<file path="config.mk">
export PLATFORM = asap7
export DESIGN_NAME = dma_ring_sched
export DESIGN_NICKNAME = d
export VERILOG_FILES = /design/src/rtl/dma_ring_sched.sv
export SDC_FILE = /design/constraint.sdc
export NUM_CORES = 1
export LEC_CHECK = 0
export BUFFER_PORTS_ARGS = -buffer_cell BUFx2_ASAP7_75t_R
export CAP_MARGIN = 15
export CORE_MARGIN = 2
export CORE_UTILIZATION = 60
export CORNER = BC
export DETAILED_ROUTE_END_ITERATION = 10
export GPL_TIMING_DRIVEN = 0
export PLACE_DENSITY = 0.84
export SLEW_MARGIN = 20
export SYNTH_ARGS = -nofsm -noshare
export SYNTH_HDL_FRONTEND = slang
export SYNTH_SLANG_ARGS = --single-unit
</file>
<file path="constraint.sdc">
# times in ps, capacitances in fF
create_clock -name clk -period 502 [get_ports clk]
set_input_delay 25.1 -clock clk [delete_from_list [all_inputs] [get_ports clk]]
set_output_delay 25.1 -clock clk [all_outputs]
set_load 0.5 [all_outputs]
</file>
<file path="src/rtl/dma_ring_sched.sv">
// Ring-buffer capture scheduler: carves a circular memory region into segments
// and hands them one at a time to dma_writer, wrapping at the ring end.
module dma_ring_sched #(
  parameter int AddrBits   = 32,
  parameter int LengthBits = 16,
  parameter int RingBits   = 24,
  parameter int DataBits   = 64
) (
  input  logic                  clk,
  input  logic                  rst,
  input  logic                  ctrl_start,
  input  logic                  ctrl_stop,
  input  logic                  ctrl_oneshot,
  input  logic [AddrBits-1:0]   ctrl_base,
  input  logic [RingBits-1:0]   ctrl_ring_words,
  input  logic [LengthBits-1:0] ctrl_seg_words,
  input  logic [4:0]            ctrl_burst,
  output logic                  stat_busy,
  output logic [RingBits-1:0]   stat_wr_ptr,
  output logic                  stat_wrapped,
  output logic [31:0]           stat_seg_count,
  output logic [1:0]            stat_err,
  output logic                  stat_bad_cfg,
  output logic                  irq_seg,
  output logic [AddrBits-1:0]   dma_cfg_dest,
  output logic [LengthBits-1:0] dma_cfg_len,
  output logic [4:0]            dma_cfg_burst,
  output logic                  dma_cfg_valid,
  input  logic                  dma_cfg_busy,
  input  logic                  dma_cfg_done,
  input  logic [1:0]            dma_cfg_err
);
  localparam int BytesPerWord = DataBits / 8;
  localparam int WordShift    = $clog2(BytesPerWord);
  localparam int CmpBits      = (RingBits > LengthBits) ? RingBits : LengthBits;

  localparam logic [2:0] ST_IDLE    = 3'd0;
  localparam logic [2:0] ST_CALC    = 3'd1;
  localparam logic [2:0] ST_ISSUE   = 3'd2;
  localparam logic [2:0] ST_WAIT    = 3'd3;
  localparam logic [2:0] ST_ADVANCE = 3'd4;

  logic [2:0]            state_q, state_d;
  logic [AddrBits-1:0]   base_q;
  logic [RingBits-1:0]   ring_q;
  logic [LengthBits-1:0] seg_q;
  logic [4:0]            burst_q;
  logic                  oneshot_q;
  logic                  stop_pending_q;
  logic [RingBits-1:0]   offset_q;
  logic                  wrapped_q;
  logic                  bad_cfg_q;
  logic                  irq_q;
  logic [31:0]           seg_count_q;
  logic [1:0]            err_q;
  logic [AddrBits-1:0]   dest_q;
  logic [LengthBits-1:0] len_q;

  logic                  cfg_ok;
  logic                  stop_now;
  logic                  wrap_now;
  logic [RingBits-1:0]   remaining;
  logic [RingBits-1:0]   offset_sum;
  logic [LengthBits-1:0] len_calc;
  logic [AddrBits-1:0]   dest_calc;

  // A stop seen this cycle counts as pending, so start+stop together issues nothing.
  always_comb begin
    cfg_ok     = (ctrl_ring_words != '0) && (ctrl_seg_words != '0);
    stop_now   = stop_pending_q | ctrl_stop;
    remaining  = ring_q - offset_q;
    len_calc   = (CmpBits'(seg_q) <= CmpBits'(remaining)) ? seg_q : LengthBits'(remaining);
    dest_calc  = base_q + (AddrBits'(offset_q) << WordShift);
    offset_sum = offset_q + RingBits'(len_q);
    wrap_now   = (offset_sum == ring_q);
  end

  // NOTE: every always_comb output gets a default first so no latch is inferred.
  always_comb begin
    state_d = state_q;
    case (state_q)
      ST_IDLE:    if (ctrl_start && cfg_ok) state_d = ST_CALC;
      ST_CALC:    state_d = stop_now ? ST_IDLE : ST_ISSUE;
      ST_ISSUE: begin
        if (stop_now)          state_d = ST_IDLE;
        else if (!dma_cfg_busy) state_d = ST_WAIT;
      end
      ST_WAIT:    if (dma_cfg_done) state_d = ST_ADVANCE;
      ST_ADVANCE: state_d = (stop_now || (oneshot_q && wrap_now)) ? ST_IDLE : ST_CALC;
      default:    state_d = ST_IDLE;
    endcase
  end

  // NOTE: sequential state uses non-blocking assignments so all registers update together.
  always_ff @(posedge clk) begin
    if (rst) begin
      state_q        <= ST_IDLE;
      base_q         <= '0;
      ring_q         <= '0;
      seg_q          <= '0;
      burst_q        <= '0;
      oneshot_q      <= 1'b0;
      stop_pending_q <= 1'b0;
      offset_q       <= '0;
      wrapped_q      <= 1'b0;
      bad_cfg_q      <= 1'b0;
      irq_q          <= 1'b0;
      seg_count_q    <= '0;
      err_q          <= '0;
      dest_q         <= '0;
      len_q          <= '0;
    end else begin
      state_q <= state_d;
      irq_q   <= 1'b0;

      if (state_d == ST_IDLE)  stop_pending_q <= 1'b0;
      else if (ctrl_stop)      stop_pending_q <= 1'b1;

      if ((state_q != ST_IDLE) && (dma_cfg_err != '0) && (err_q == '0)) err_q <= dma_cfg_err;

      case (state_q)
        ST_IDLE: begin
          if (ctrl_start && !cfg_ok) begin
            bad_cfg_q <= 1'b1;
          end else if (ctrl_start) begin
            base_q      <= (ctrl_base >> WordShift) << WordShift;
            ring_q      <= ctrl_ring_words;
            seg_q       <= ctrl_seg_words;
            burst_q     <= ctrl_burst;
            oneshot_q   <= ctrl_oneshot;
            wrapped_q   <= 1'b0;
            err_q       <= '0;
            bad_cfg_q   <= 1'b0;
            seg_count_q <= '0;
            offset_q    <= '0;
          end
        end
        ST_CALC: begin
          dest_q <= dest_calc;
          len_q  <= len_calc;
        end
        ST_ADVANCE: begin
          offset_q    <= wrap_now ? '0 : offset_sum;
          if (wrap_now) wrapped_q <= 1'b1;
          seg_count_q <= seg_count_q + 32'd1;
          irq_q       <= 1'b1;
        end
        default: ;
      endcase
    end
  end

  assign stat_busy      = (state_q != ST_IDLE);
  assign stat_wr_ptr    = offset_q;
  assign stat_wrapped   = wrapped_q;
  assign stat_seg_count = seg_count_q;
  assign stat_err       = err_q;
  assign stat_bad_cfg   = bad_cfg_q;
  assign irq_seg        = irq_q;
  assign dma_cfg_dest   = dest_q;
  assign dma_cfg_len    = len_q;
  assign dma_cfg_burst  = burst_q;
  // Valid is combinational so it lands on the first cycle dma_writer reports idle.
  assign dma_cfg_valid  = (state_q == ST_ISSUE) && !dma_cfg_busy && !stop_now;

endmodule
</file>
<file path="asap7_excerpts/config.mk">
# Excerpt of asap7/config.mk
# A value set with ?= is a default, which the design's own settings replace.
export DONT_USE_CELLS          = *x1p*_ASAP7* *xp*_ASAP7*
export DONT_USE_CELLS          += SDF* ICG*
export IO_PLACER_H             ?= M4
export IO_PLACER_V             ?= M5
export MIN_ROUTING_LAYER       ?= M2
export MIN_CLK_ROUTING_LAYER   ?= M4
export MAX_ROUTING_LAYER       ?= M7
</file>
<file path="asap7_excerpts/tech.lef">
# Excerpt of asap7/lef/asap7_tech_1x_201209.lef
LAYER M2
  TYPE ROUTING ;
  DIRECTION HORIZONTAL ;
  WIDTH 0.018 ;
  PITCH 0.045 0.036 ;
END M2
LAYER M3
  TYPE ROUTING ;
  DIRECTION VERTICAL ;
  PITCH 0.036 ;
  WIDTH 0.018 ;
END M3
LAYER M4
  TYPE ROUTING ;
  DIRECTION HORIZONTAL ;
  PITCH 0.048 ;
  WIDTH 0.024 ;
END M4
LAYER M5
  TYPE ROUTING ;
  DIRECTION VERTICAL ;
  PITCH 0.048 ;
  WIDTH 0.024 ;
END M5
LAYER M6
  TYPE ROUTING ;
  DIRECTION HORIZONTAL ;
  PITCH 0.064 ;
  WIDTH 0.032 ;
END M6
LAYER M7
  TYPE ROUTING ;
  DIRECTION VERTICAL ;
  PITCH 0.064 ;
  WIDTH 0.032 ;
  TYPE ROUTING ;
  DIRECTION VERTICAL ;
END M7
# Excerpt of asap7/lef/asap7sc7p5t_28_R_1x_220121a.lef
SITE asap7sc7p5t
  CLASS CORE ;
  SIZE 0.054 BY 0.270 ;
END asap7sc7p5t
</file>
<file path="asap7_excerpts/setRC.tcl">
# Excerpt of asap7/setRC.tcl
# Resistance in kohm and capacitance in fF, per um of wire. Final timing uses extracted values instead.
set_layer_rc -layer M2 -resistance 4.62311E-02 -capacitance 1.84542E-01
set_layer_rc -layer M3 -resistance 3.63251E-02 -capacitance 1.53955E-01
set_layer_rc -layer M4 -resistance 2.03083E-02 -capacitance 1.89434E-01
set_layer_rc -layer M5 -resistance 1.93005E-02 -capacitance 1.71593E-01
set_layer_rc -layer M6 -resistance 1.18619E-02 -capacitance 1.76146E-01
set_layer_rc -layer M7 -resistance 1.25311E-02 -capacitance 1.47030E-01
set_wire_rc -signal -resistance 3.23151E-02 -capacitance 1.73323E-01
set_wire_rc -clock -resistance 5.13971E-02 -capacitance 1.44549E-01
</file>
<file path="asap7_excerpts/cells.lib">
/* Parts of the Liberty data used for synthesis and timing (excerpt, values as in the source). It
   holds, for a selection of cell families, the type with the most instances after synthesis of run
   1. Some cells of the worst setup path after layout of run 1 are included. Delay tables are given
   for some arcs of that path, cut to the rows and columns near its slews and loads. Of an arc's
   conditions, only those that set its delay on the path are kept. Units and nominal conditions, the
   same in each file, are given once. Everything else is left out. */
/* asap7/lib/NLDM/asap7sc7p5t_AO_RVT_FF_nldm_211120.lib.gz */
library (asap7sc7p5t_AO_RVT_FF_nldm_211120) {
  delay_model : table_lookup;
  capacitive_load_unit (1,ff);
  leakage_power_unit : "1pW";
  time_unit : "1ps";
  voltage_unit : "1V";
  input_threshold_pct_fall : 50;
  input_threshold_pct_rise : 50;
  nom_temperature : 0;
  nom_voltage : 0.77;
  output_threshold_pct_fall : 50;
  output_threshold_pct_rise : 50;
  slew_lower_threshold_pct_fall : 10;
  slew_lower_threshold_pct_rise : 10;
  slew_upper_threshold_pct_fall : 90;
  slew_upper_threshold_pct_rise : 90;
  operating_conditions (PVT_0P77V_0C) {
    process : 1;
    temperature : 0;
    voltage : 0.77;
  }
  lu_table_template (delay_template_7x7_x1) {
    variable_1 : input_net_transition;
    variable_2 : total_output_net_capacitance;
  }
  cell (AO21x1_ASAP7_75t_R) {
    area : 0.08748;
    pin (Y) {
      direction : output;
      function : "(A1 * A2) + (B)";
      timing () {
        related_pin : "A1";
        timing_sense : positive_unate;
        timing_type : combinational;
        cell_fall (delay_template_7x7_x1) {
          index_1 ("5, 10, 20, 40");
          index_2 ("2.88, 5.76, 11.52");
          values ( \
            "20.2241, 27.1479, 40.5492", \
            "21.7202, 28.649, 42.0583", \
            "24.6215, 31.5558, 44.9752", \
            "28.9883, 36.0342, 49.4996" \
          );
        }
      }
    }
    pin (A1) {
      direction : input;
      capacitance : 0.620008;
    }
    pin (A2) {
      direction : input;
      capacitance : 0.634173;
    }
    pin (B) {
      direction : input;
      capacitance : 0.634463;
    }
  }
}
/* asap7/lib/NLDM/asap7sc7p5t_INVBUF_RVT_FF_nldm_220122.lib.gz */
library (asap7sc7p5t_INVBUF_RVT_FF_nldm_211120) {
  lu_table_template (delay_template_7x7_x1) {
    variable_1 : input_net_transition;
    variable_2 : total_output_net_capacitance;
  }
  cell (BUFx6f_ASAP7_75t_R) {
    area : 0.1458;
    pin (Y) {
      direction : output;
      function : "A";
      timing () {
        related_pin : "A";
        timing_sense : positive_unate;
        timing_type : combinational;
        cell_rise (delay_template_7x7_x1) {
          index_1 ("10, 20");
          index_2 ("11.52, 23.04");
          values ( \
            "17.3573, 22.7503", \
            "19.9247, 25.3504" \
          );
        }
      }
    }
    pin (A) {
      direction : input;
      capacitance : 1.33316;
    }
  }
  cell (INVx1_ASAP7_75t_R) {
    area : 0.04374;
    leakage_power () {
      value : 32.6162;
    }
    pin (Y) {
      direction : output;
      function : "!A";
    }
    pin (A) {
      direction : input;
      capacitance : 0.683716;
    }
  }
}
/* asap7/lib/NLDM/asap7sc7p5t_OA_RVT_FF_nldm_211120.lib.gz */
library (asap7sc7p5t_OA_RVT_FF_nldm_211120) {
  lu_table_template (delay_template_7x7_x1) {
    variable_1 : input_net_transition;
    variable_2 : total_output_net_capacitance;
  }
  cell (OA211x2_ASAP7_75t_R) {
    area : 0.11664;
    leakage_power () {
      value : 109.87;
    }
    pin (Y) {
      direction : output;
      function : "(A1 * B * C) + (A2 * B * C)";
      timing () {
        related_pin : "A2";
        timing_sense : positive_unate;
        timing_type : combinational;
        cell_fall (delay_template_7x7_x1) {
          index_1 ("10, 20, 40");
          index_2 ("2.88, 5.76, 11.52");
          values ( \
            "26.3436, 30.8953, 38.6125", \
            "29.4031, 33.9049, 41.622", \
            "35.0184, 39.5436, 47.3294" \
          );
        }
      }
    }
    pin (A1) {
      direction : input;
      capacitance : 0.541166;
    }
    pin (A2) {
      direction : input;
      capacitance : 0.570419;
    }
    pin (B) {
      direction : input;
      capacitance : 0.437017;
    }
    pin (C) {
      direction : input;
      capacitance : 0.447261;
    }
  }
}
/* asap7/lib/NLDM/asap7sc7p5t_SIMPLE_RVT_FF_nldm_211120.lib.gz */
library (asap7sc7p5t_SIMPLE_RVT_FF_nldm_250407) {
  lu_table_template (delay_template_7x7) {
    variable_1 : input_net_transition;
    variable_2 : total_output_net_capacitance;
  }
  cell (AND5x2_ASAP7_75t_R) {
    area : 0.2916;
    pin (Y) {
      direction : output;
      function : "(A * B * C * D * E)";
      timing () {
        related_pin : "E";
        timing_sense : positive_unate;
        timing_type : combinational;
        cell_rise (delay_template_7x7) {
          index_1 ("10, 20");
          index_2 ("5.76, 11.52");
          values ( \
            "36.7176, 45.8078", \
            "37.9501, 47.04" \
          );
        }
      }
    }
    pin (A) {
      direction : input;
      capacitance : 1.08663;
    }
    pin (B) {
      direction : input;
      capacitance : 1.0386;
    }
    pin (C) {
      direction : input;
      capacitance : 1.07039;
    }
    pin (D) {
      direction : input;
      capacitance : 1.03709;
    }
    pin (E) {
      direction : input;
      capacitance : 1.02537;
    }
  }
  cell (FAx1_ASAP7_75t_R) {
    area : 0.20412;
    pin (CON) {
      direction : output;
      function : "(!A * !B) + (!A * !CI) + (!B * !CI)";
      timing () {
        related_pin : "A";
        timing_sense : negative_unate;
        timing_type : combinational;
        when : "(B * !CI)";
        cell_rise (delay_template_7x7) {
          index_1 ("20, 40");
          index_2 ("1.44, 2.88");
          values ( \
            "21.6702, 29.188", \
            "25.9933, 33.9715" \
          );
        }
      }
    }
    pin (SN) {
      direction : output;
      function : "(A * B * !CI) + (A * !B * CI) + (!A * B * CI) + (!A * !B * !CI)";
    }
    pin (A) {
      direction : input;
      capacitance : 2.04328;
    }
    pin (B) {
      direction : input;
      capacitance : 2.24198;
    }
    pin (CI) {
      direction : input;
      capacitance : 1.65129;
    }
  }
  cell (XNOR2x2_ASAP7_75t_R) {
    area : 0.16038;
    pin (Y) {
      direction : output;
      function : "(A * B) + (!A * !B)";
      timing () {
        related_pin : "B";
        timing_sense : non_unate;
        timing_type : combinational;
        cell_rise (delay_template_7x7) {
          index_1 ("10, 20");
          index_2 ("1.44, 2.88");
          values ( \
            "21.748, 24.0141", \
            "24.3823, 26.647" \
          );
        }
      }
    }
    pin (A) {
      direction : input;
      capacitance : 1.08224;
    }
    pin (B) {
      direction : input;
      capacitance : 1.01434;
    }
  }
}
/* asap7/lib/NLDM/asap7sc7p5t_SEQ_RVT_FF_nldm_220123.lib */
library (asap7sc7p5t_SEQ_RVT_FF_nldm_220123) {
  cell (DFFHQNx1_ASAP7_75t_R) {
    area : 0.2916;
    leakage_power () {
      value : 150.698;
    }
    pin (QN) {
      direction : output;
      function : "IQN";
    }
    pin (CLK) {
      direction : input;
      capacitance : 0.52201;
    }
    pin (D) {
      direction : input;
      capacitance : 0.62135;
    }
    ff (IQN,IQNN) {
      clocked_on : "CLK";
      next_state : "!D";
    }
  }
}
</file>
# Cells and area after synthesis of run 1, for the excerpt's cell types
# cell_type n total_area_um2
set synth_cells_by_type {}
lappend synth_cells_by_type {DFFHQNx1 185 53.946}
lappend synth_cells_by_type {INVx1 171 7.480}
lappend synth_cells_by_type {OA211x2 146 17.029}
lappend synth_cells_by_type {AO21x1 114 9.973}
lappend synth_cells_by_type {XNOR2x2 83 13.312}
lappend synth_cells_by_type {BUFx6f 16 2.333}
lappend synth_cells_by_type {AND5x2 4 1.166}
lappend synth_cells_by_type {FAx1 4 0.816}
lappend synth_cells_by_type {{other types (47)} 884 94.566}
lappend synth_cells_by_type {total 1607 200.621}

# Slew, load and delay along the final worst setup path of run 1
# With extracted wires. A load is pins plus wire; the timer also models wire resistance, so a delay can differ from the table's value at that load.
dict set report layout_launch {
  path_type {reg2reg}
  launch_clock_arrival_ps 65.9
}
# cell_type pins edges input_wire_delay_ps in_slew_ps fanout output_load_fF cell_delay_ps out_arrival_ps
set layout_path_arcs {}
lappend layout_path_arcs {DFFHQNx1 {CLK to QN} {rise to rise} 0.0 17.2 5 5.56 54.1 119.9}
lappend layout_path_arcs {INVx2 {A to Y} {rise to fall} 0.6 42.0 5 8.61 22.4 143.0}
lappend layout_path_arcs {FAx1 {A to CON} {fall to rise} 0.7 32.1 2 2.41 29.5 173.1}
lappend layout_path_arcs {MAJx2 {C to Y} {rise to rise} 0.1 44.1 2 2.12 24.7 197.9}
lappend layout_path_arcs {AOI211x1 {A2 to Y} {rise to fall} 0.3 11.7 3 2.44 20.6 218.7}
lappend layout_path_arcs {OA211x2 {A2 to Y} {fall to fall} 0.2 31.4 3 3.14 32.8 251.8}
lappend layout_path_arcs {AO21x1 {A1 to Y} {fall to fall} 0.5 15.9 3 3.47 24.6 276.9}
lappend layout_path_arcs {XNOR2x2 {A to Y} {fall to rise} 0.4 21.2 2 2.67 25.8 303.0}
lappend layout_path_arcs {XNOR2x2 {B to Y} {rise to rise} 0.4 13.0 2 1.97 23.3 326.7}
lappend layout_path_arcs {AND5x2 {D to Y} {rise to rise} 0.3 11.1 1 1.19 29.7 356.7}
lappend layout_path_arcs {AND5x2 {A to Y} {rise to rise} 0.1 11.3 1 1.13 23.2 380.0}
lappend layout_path_arcs {AND5x2 {E to Y} {rise to rise} 0.1 11.2 2 2.87 32.2 412.3}
lappend layout_path_arcs {AO21x2 {A2 to Y} {rise to rise} 0.6 16.4 3 3.79 22.0 434.8}
lappend layout_path_arcs {BUFx6f {A to Y} {rise to rise} 0.3 16.0 10 16.84 18.7 453.8}
lappend layout_path_arcs {OAI22x1 {A2 to Y} {rise to fall} 6.2 29.1 1 0.82 11.8 471.8}
lappend layout_path_arcs {AND2x2 {B to Y} {fall to fall} 0.1 16.0 1 0.86 16.6 488.4}
dict set report layout_path_end {
  t_arrival_ps 488.5
  required_ps 561.9
  path_slack_ps 73.3
}

==> results of run 1 <==
==> sequential cells by signal, indices dropped and copies added (netlist names), 2 cells and up <==
signal          flops
base_q             29
dma_cfg_burst       5
dma_cfg_dest       29
dma_cfg_len        16
ring_q             24
seg_q              16
stat_err            2
stat_seg_count     32
stat_wr_ptr        24
state_q             3
==> worst min-delay path, delay by kind of cell <==
kind,cells,cell delay (ps)
buf+inv,3,35
compound gates,1,21
==> kinds of logic after synthesis <==
logic type               Yosys count  share of synthesized area
XOR/XNOR                         139                      0.111
AO/OA/AOI/OAI                    465                      0.272
adder cells (fa/ha/maj)           48                     0.0328
flip-flops                       185                      0.269
other                              1                   0.000218
buffers and inverters            281                     0.0836
AND/OR/NAND/NOR                  488                      0.231
==> synth_stat cells (8+ instances only) <==
library cell  number  area (um^2)
NAND3x1            8         1.28
OA21x2            53         5.41
AND2x2            82         7.17
OA22x2            10         1.46
OA31x2             8         1.75
DFFHQNx1         185         53.9
OR2x2             45         3.94
AND5x1            10         1.17
AO221x1           15         2.19
OAI21x1           18         2.10
BUFx6f            16         2.33
OR5x1              9         1.05
AO22x1             9         1.18
OR4x1             29         2.96
AOI211x1          23         4.02
AO21x1           114         9.97
XOR2x2            52         8.34
AOI21x1           29         3.38
AND3x1            51         4.46
INVx1            171         7.48
BUFx2             78         5.69
NAND2x1          122         10.7
NOR2x1            47         4.11
MAJx2             44         5.77
OA211x2          146         17.0
OR3x1             49         4.29
AND4x1            14         1.43
OAI22x1           14         2.04
XNOR2x2           83         13.3
==> where the power goes <==
group | total (mW) | internal (mW) | leakage, nW | switching (mW)
clock | 0.574 | 0.341 | 6.20 | 0.233
combinational | 0.517 | 0.277 | 129 | 0.241
sequential | 0.639 | 0.599 | 30.1 | 0.0400
total | 1.73 | 1.22 | 165 | 0.514
==> area by class of cell <==
cell class / instances / area, um^2 / share of cell area
multi-input combinational: 1140 / 130 / 0.541
sequential: 185 / 53.9 / 0.225
timing repair buffer: 393 / 28.6 / 0.119
buffer: 103 / 8.86 / 0.0369
inverter: 178 / 7.90 / 0.0329
clock buffer: 26 / 5.85 / 0.0243
tap: 134 / 3.91 / 0.0163
clock inverter: 6 / 1.08 / 0.00449
tie: 3 / 0.131 / 0.000546
==> how the worst max path moves through the flow <==
stage,depth (start not counted),to,slack [ps]
2_1_floorplan,16,stat_wr_ptr[1],115
5_1_grt,15,stat_wr_ptr[13],69
3_5_place_dp,15,stat_wr_ptr[13],83
6_report,15,stat_wr_ptr[11],73
4_1_cts,15,stat_wr_ptr[11],81
3_3_place_gp,15,stat_wr_ptr[11],87
==> timing repair <==
| item | in CTS | in global routing |
|---|---|---|
| setup buffers | 0 | 0 |
| hold endpoints to repair | 82 | 30 |
| resized for setup | 0 | 0 |
| hold buffers | 169 | 30 |
==> placed cells by master (no fill, tap or decap), types with 14 or more instances in the layout <==
master / netlist / layout
NAND2x1: 122 / 122
AOI21x1: 29 / 29
DFFHQNx1: 185 / 185
AND3x1: 51 / 51
BUFx6f: 16 / 16
OR3x1: 49 / 49
BUFx2: 78 / 473
XOR2x2: 52 / 52
AND2x2: 82 / 82
INVx1: 171 / 171
OA21x2: 53 / 53
AND4x1: 14 / 14
OAI21x1: 18 / 18
AO21x1: 114 / 114
OA211x2: 146 / 146
OR4x1: 29 / 29
AO221x1: 15 / 15
AOI211x1: 23 / 23
OAI22x1: 14 / 14
MAJx2: 44 / 44
OR2x2: 45 / 45
XNOR2x2: 83 / 83
BUFx10: 0 / 16
NOR2x1: 47 / 47
==> layer usage <==
metal / up-vias / GRT usage
M1: 6424 / -
M2: 9314 / 0.281
M3: 1483 / 0.278
M4: 191 / 0.0522
M5: 5 / 0.0299
M6: 0 / 0
M7: - / 0
==> stage by stage <==
stage               hold WS [ps]   util  setup WS [ps]  power, mW  cells
floorplan                   24.6      -            115       1.05   1609
global placement            38.2  0.665           86.6       1.13   1937
detailed placement          38.4  0.665           82.9       1.13   1937
CTS                       0.0433  0.723           81.0       1.72   2138
global route              -0.232  0.730           68.6       1.76   2168
finish                      2.72  0.730           73.3       1.73   2168
==> reports/metrics.cfg, run 1 <==
[setup_path]
timing.rr.end = stat_wr_ptr[11]
worstPathRequired_ps = 562
r2r_setup_slack_ps = 73
reg2regPathDepth = 15
crit_family = compound AO/OA/AOI/OAI gates
end_kind = flop
critical_path.startpoint_type = flop
crit_type = flop to flop
worst-path-max-fanout = 10
crit_chain = INVx2 -> FAx1 -> MAJx2 -> AOI211x1 -> OA211x2 -> AO21x1 -> XNOR2x2 -> XNOR2x2 -> AND5x2 -> AND5x2 -> AND5x2 -> AO21x2 -> BUFx6f -> OAI22x1 -> AND2x2
crit_top_cell = AND5x2
cpPeakStageDelay_ps = 54
arrival_ps = 489
crit_buf_inv = 2
slowest_stage = DFFHQNx1
worstReg2RegStart = stat_wr_ptr[1]
startpoint = stat_wr_ptr[1]

[die]
initial_core_util = 0.609
fp.dieH_um = 22.3
ioPinCount = 202
placementRows = 67
die_x_um = 22.3
die_area_um2 = 497
coreArea_um2 = 329

[placement]
gp_congestion = 0.628
io_buffers = 194
postPlaceCellArea_um2 = 219
hpwlAfterDp_um = 4470

[status]
status = completed

[routing]
drc = 0
routed-wl-m4_um = 857
dr_total_vias = 17400
antenna_left = 0
wl_m2_um = 1870
drt_iter0_markers = 393
wl_m3_um = 2850
firstDrtPassIters = 4
drt-total-wl_um = 5750
highest_layer = M6
wire_per_inst_um = 2.65
routed_via_density = 8.03

[power_and_ir_drop]
power_density_nw_per_um2 = 7200
irDropWorstVdd_mv = 3.13
p_leak_nw = 165

[clock_tree]
clk_pin_slew_ps = 17
cts_made_buffers = 17
clock-sinks = 185
clock_latency_ps = 66
clockBufferDepth = 2
htree_levels = 4
root_buffer = BUFx4
cts_tree = done

[synthesis]
ys.warnings.count = 1
synth_area_per_cell_um2 = 0.125
yosysSeqAreaShare = 0.269
ys.flop_type = DFFHQNx1
synthDistinctLibCells = 55
syn_inst = 1607
ys_async_sr_fraction = 0
syn_area_um2 = 201
ys_seq_elements = 185

[timing]
fmax_ghz = 2.33
slew-limit-headroom = 0.733
fin_tns_setup_ps = 0
final_max_slew_viol_count = 0
hold_viol = 0
layout_worst_path_cycle_share = 0.854
rsz0062_at_grt = false
skew_ps = 5.23
setup_viol = 0
fin_crit_ps = 429
tightestPinTransition_ps = 85.5

[grt]
grt_pass1_vias = 15500
grt_max_degree = 17
grt_usage = 0.133
grt_overflow = 0
grt_pass1_wl_um = 8490

[cells_and_area]
drive_gt1_frac = 0.535
area.growth.synth_to_final_pct = 19.7
nets = 2111
diodes = 0
nFillCells = 1550
final_area_um2 = 240

[worst_hold_path]
min_path_type = input port to flop
min_from = ctrl_base[19]
hold_depth = 4
holdPathEnd = base_q[19]

[run]
maxCapViolations = 0

Note: power is estimated with default switching activity, not from simulation.
==> inputs of run 2 (changes only) <==
- GPL_TIMING_DRIVEN: 0 -> 1
- SKIP_CTS_REPAIR_TIMING: unset -> 1
==> reports/metrics.cfg, run 2 (synthesized netlist as in run 1, its figures left out) <==
[routing]
firstDrtPassIters = 4  ; unchanged
dr_total_vias = 16400  ; was 17400
drc = 0  ; unchanged
wire_per_inst_um = 2.48  ; was 2.65 um
drt-total-wl_um = 5120  ; was 5750 um
antenna_left = 0  ; unchanged
wl_m2_um = 1740  ; was 1870 um
wl_m3_um = 2560  ; was 2850 um
routed_via_density = 7.94  ; was 8.03
drt_iter0_markers = 472  ; was 393
routed-wl-m4_um = 671  ; was 857 um

[power_and_ir_drop]
p_leak_nw = 154  ; was 165 nW
power_density_nw_per_um2 = 7100  ; was 7200 nW/um^2
irDropWorstVdd_mv = 4.02  ; was 3.13 mV

[clock_tree]
cts_made_buffers = 17  ; unchanged
clockBufferDepth = 2  ; unchanged
cts_tree = done  ; unchanged
htree_levels = 4  ; unchanged
clock_latency_ps = 67  ; was 66 ps
clock-sinks = 185  ; unchanged
root_buffer = BUFx4  ; unchanged
clk_pin_slew_ps = 16  ; was 17 ps

[cells_and_area]
nets = 2008  ; was 2111
drive_gt1_frac = 0.512  ; was 0.535
layout_commonest_cell = BUFx2  ; unchanged
area.growth.synth_to_final_pct = 14.8  ; was 19.7%
fin_util = 0.700  ; was 0.730
fin_cells = 2065  ; was 2168
diodes = 0  ; unchanged
layout_common_cells = 384 x BUFx2, 185 x DFFHQNx1, 170 x INVx1  ; was 473 x BUFx2, 185 x DFFHQNx1, 171 x INVx1
largest_register_ffs = 32  ; unchanged

[grt]
grt_overflow = 0  ; unchanged
grt_pass1_wl_um = 7460  ; was 8490 um
grt_usage = 0.115  ; was 0.133
grt_max_degree = 123  ; was 17
grt_pass1_vias = 13900  ; was 15500

[timing]
fmax_ghz = 2.24  ; was 2.33 GHz
final_max_slew_viol_count = 0  ; unchanged
holdWs_ps = 2.24  ; was 2.72 ps
slew-limit-headroom = 0.240  ; was 0.733
rsz0062_at_grt = false  ; unchanged
setup_viol = 0  ; unchanged
tightestPinTransition_ps = 243  ; was 85.5 ps
fin_tns_setup_ps = 0  ; unchanged
fin_crit_ps = 446  ; was 429 ps
hold_viol = 0  ; unchanged
skew_ps = 6.21  ; was 5.23 ps
layout_worst_path_cycle_share = 0.888  ; was 0.854

[setup_path]
worst-path-max-fanout = 17  ; was 10
crit_type = flop to flop  ; unchanged
critical_path.startpoint_type = flop  ; unchanged
arrival_ps = 500  ; was 489 ps
end_kind = flop  ; unchanged
worstPathRequired_ps = 556  ; was 562 ps

[placement]
gp_congestion = 0.602  ; was 0.628
hpwlAfterDp_um = 3770  ; was 4470 um
place_inst = 1846  ; was 1937
io_buffers = 195  ; was 194

[die]
ioPinCount = 202  ; unchanged
placementRows = 67  ; unchanged
coreArea_um2 = 329  ; unchanged
fp.dieH_um = 22.3  ; unchanged
initial_core_util = 0.609  ; unchanged
die_x_um = 22.3  ; unchanged
die_area_um2 = 497  ; unchanged

[worst_hold_path]
min_path_type = input port to flop  ; unchanged

[status]
status = completed  ; unchanged

[run]
maxCapViolations = 0  ; unchanged

-- run 2: cell count changes in the layout (fill, tap and decap cells not counted), sizes merged --
cell / previous run / this run
BUF: 522 / 415
INV: 182 / 187
CKINVDC: 2 / 1
-- run 2: worst max-delay path, cell delays in order, from the launching register on --
cell,delay (ps)
DFFHQNx1,60
INVx3,14
AND2x2,17
FAx1,64
OA211x2,38
AO21x1,19
MAJx2,21
MAJx2,20
OR3x1,20
OA211x2,24
OA221x2,28
OA21x2,35
NOR2x2,38
AO221x1,25
-- run 2: worst paths after layout --
path / from / end / slack, ps / cells after the start
setup / recovery: stat_wr_ptr[0] / dma_cfg_len[0] / 56 / 13
setup reg to reg: stat_wr_ptr[0] / dma_cfg_len[0] / 56 / 13
hold reg to reg: stat_wrapped / stat_wrapped / 45 / 2
hold / removal: ctrl_base[17] / base_q[17] / 2 / 4
-- run 2: report_power, final --
group	leakage, nW	switching [mW]	total (mW)	internal, mW
Clock	5.02	0.232	0.497	0.265
Combinational	119	0.225	0.495	0.270
Sequential	30.1	0.0439	0.643	0.599
Total	154	0.501	1.64	1.13
-- run 2: layer usage --
metal  vias up  GRT usage
M5           2     0.0284
M1        6218          -
M7           -          0
M3        1182      0.232
M2        8827      0.243
M4         161     0.0534
M6           0   0.000490
-- run 2: through the flow --
| stage | instance area, um^2 | setup WS [ps] | power, mW |
|---|---|---|---|
| floorplan | 201 | 115 | 1.05 |
| global placement | 211 | 68.1 | 1.11 |
| detailed placement | 211 | 66.2 | 1.11 |
| CTS | 217 | 66.0 | 1.60 |
| global route | 230 | 45.2 | 1.67 |
| finish | 230 | 56.0 | 1.64 |
-- run 2: cell type report --
cell class              instances  area, um^2
clock buffers                  22        4.51
well taps                     134        3.91
flip-flops and latches        185        53.9
clock inverters                10        1.15
multi-input cells            1140         130
repair buffers                393        28.9
inverters                     178        7.92
fillers                      1689        98.8
tie cells                       3       0.131
==> inputs of run 3 (changes only) <==
- BUFFER_PORTS_ARGS: -buffer_cell BUFx2_ASAP7_75t_R -> unset
- DONT_BUFFER_PORTS: unset -> 1
- PLACE_DENSITY: 0.84 -> 0.78
==> reports/metrics.cfg, run 3 (synthesized netlist as in run 1, its figures left out) <==
[timing]
fmax_ghz = 2.27  ; was 2.24 GHz
skew_ps = 9.66  ; was 6.21 ps
fin_crit_ps = 441  ; was 446 ps
slew-limit-headroom = 0.417  ; was 0.240
layout_worst_path_cycle_share = 0.878  ; was 0.888
hold_viol = 0  ; unchanged
tightestPinTransition_ps = 187  ; was 243 ps
holdWs_ps = 4.65  ; was 2.24 ps
setup_viol = 0  ; unchanged
fin_tns_setup_ps = 0  ; unchanged
rsz0062_at_grt = false  ; unchanged
final_max_slew_viol_count = 0  ; unchanged

[placement]
io_buffers = 0  ; was 195
hpwlAfterDp_um = 3710  ; was 3770 um
place_inst = 1655  ; was 1846
gp_congestion = 0.586  ; was 0.602

[die]
coreArea_um2 = 329  ; unchanged
initial_core_util = 0.609  ; unchanged
placementRows = 67  ; unchanged
fp.dieH_um = 22.3  ; unchanged
die_x_um = 22.3  ; unchanged
ioPinCount = 202  ; unchanged
die_area_um2 = 497  ; unchanged

[setup_path]
worst-path-max-fanout = 7  ; was 17
critical_path.startpoint_type = flop  ; unchanged
r2r_setup_slack_ps = 61  ; was 56 ps
worstReg2RegStart = stat_wr_ptr[0]  ; unchanged
timing.rr.end = stat_wr_ptr[12]  ; was dma_cfg_len[0]
end_kind = flop  ; unchanged
startpoint = stat_wr_ptr[0]  ; unchanged
endpoint = stat_wr_ptr[12]  ; was dma_cfg_len[0]
crit_type = flop to flop  ; unchanged
arrival_ps = 501  ; was 500 ps
reg2regPathDepth = 15  ; was 13
worstPathRequired_ps = 562  ; was 556 ps

[clock_tree]
clk_pin_slew_ps = 14  ; was 16 ps
cts_made_buffers = 17  ; unchanged
clockBufferDepth = 2  ; unchanged
clock-sinks = 185  ; unchanged
cts_tree = done  ; unchanged
htree_levels = 4  ; unchanged
clock_latency_ps = 69  ; was 67 ps
root_buffer = BUFx4  ; unchanged

[run]
maxCapViolations = 0  ; unchanged

[cells_and_area]
fin_util = 0.682  ; was 0.700
layout_commonest_cell = BUFx2  ; unchanged
layout_common_cells = 295 x BUFx2, 185 x DFFHQNx1, 170 x INVx1  ; was 384 x BUFx2, 185 x DFFHQNx1, 170 x INVx1
fin_cells = 1979  ; was 2065
diodes = 0  ; unchanged
nets = 1924  ; was 2008
area.growth.synth_to_final_pct = 11.9  ; was 14.8%
drive_gt1_frac = 0.489  ; was 0.512
largest_register_ffs = 32  ; unchanged

[grt]
grt_overflow = 0  ; unchanged
grt_pass1_wl_um = 7100  ; was 7460 um
grt_max_degree = 76  ; was 123
grt_usage = 0.111  ; was 0.115
grt_pass1_vias = 12800  ; was 13900

[power_and_ir_drop]
totalPowerFinal_mw = 1.65  ; was 1.64 mW
irDropWorstVdd_mv = 3.06  ; was 4.02 mV
power_density_nw_per_um2 = 7370  ; was 7100 nW/um^2
p_leak_nw = 149  ; was 154 nW

[routing]
wl_m3_um = 2510  ; was 2560 um
routed-wl-m4_um = 758  ; was 671 um
dr_total_vias = 16100  ; was 16400
wire_per_inst_um = 2.61  ; was 2.48 um
drt-total-wl_um = 5160  ; was 5120 um
drt_iter0_markers = 383  ; was 472
antenna_left = 0  ; unchanged
firstDrtPassIters = 5  ; was 4
routed_via_density = 8.15  ; was 7.94
drc = 0  ; unchanged
wl_m2_um = 1730  ; was 1740 um

[status]
status = completed  ; unchanged

[worst_hold_path]
min_from = ctrl_base[3]  ; was ctrl_base[17]
min_path_type = input port to flop  ; unchanged

==> run 3: cell types whose count changed in the layout (fill, tap and decap cells not counted), sizes merged <==
cell,delta
BUF,-84
INV,-2
==> run 3: worst min path at each step <==
stage / endpoint / slack, ps / cells after the start
2_1_floorplan: state_q[2] / 25 / 1
3_3_place_gp: state_q[2] / 25 / 1
3_5_place_dp: state_q[2] / 25 / 1
4_1_cts: state_q[2] / -48 / 1
5_1_grt: ring_q[3] / 0.2 / 4
6_report: base_q[3] / 5 / 4
==> run 3: cell type report <==
class	instances	area, um^2
Clock buffer	22	4.87
Timing Repair Buffer	309	22.8
Inverter	178	7.92
Tap cell	134	3.91
Clock inverter	8	1.08
Multi-Input combinational cell	1140	130
Tie cell	3	0.131
Fill cell	1673	105
Sequential cell	185	53.9
==> run 3: through the flow <==
step                setup slack (ps)  area (um^2)
floorplan                        115          201
global placement                67.2          197
detailed placement              63.5          197
CTS                             68.4          203
global route                    50.8          225
finish                          61.3          225
==> run 3: layer usage <==
layer  part of all wire  vias up  GRT usage
M4                 0.15      166     0.0609
M3                 0.49     1141      0.217
M1                    -     6046          -
M2                 0.33     8764      0.235
M7                    0        -          0
M6                    0        0          0
M5                0.033        2     0.0310
==> run 3: critical path, stage by stage (launching register included) <==
cell and delay [ps]:
DFFHQNx1 61, NOR2x1 20, FAx1 27, MAJx2 24, AOI211x1 21, OA211x2 33
AO21x1 23, XNOR2x2 25, XNOR2x2 23, AND5x2 30, AND5x2 23, AND5x2 31
AO21x2 28, BUFx3 26, OAI22x1 12, AND2x2 18
==> run 3: where the power goes <==
part / switching (mW) / internal [mW] / leakage (nW)
Clock: 0.233 / 0.289 / 5.41
Sequential: 0.0444 / 0.599 / 30.1
Combinational: 0.222 / 0.267 / 114
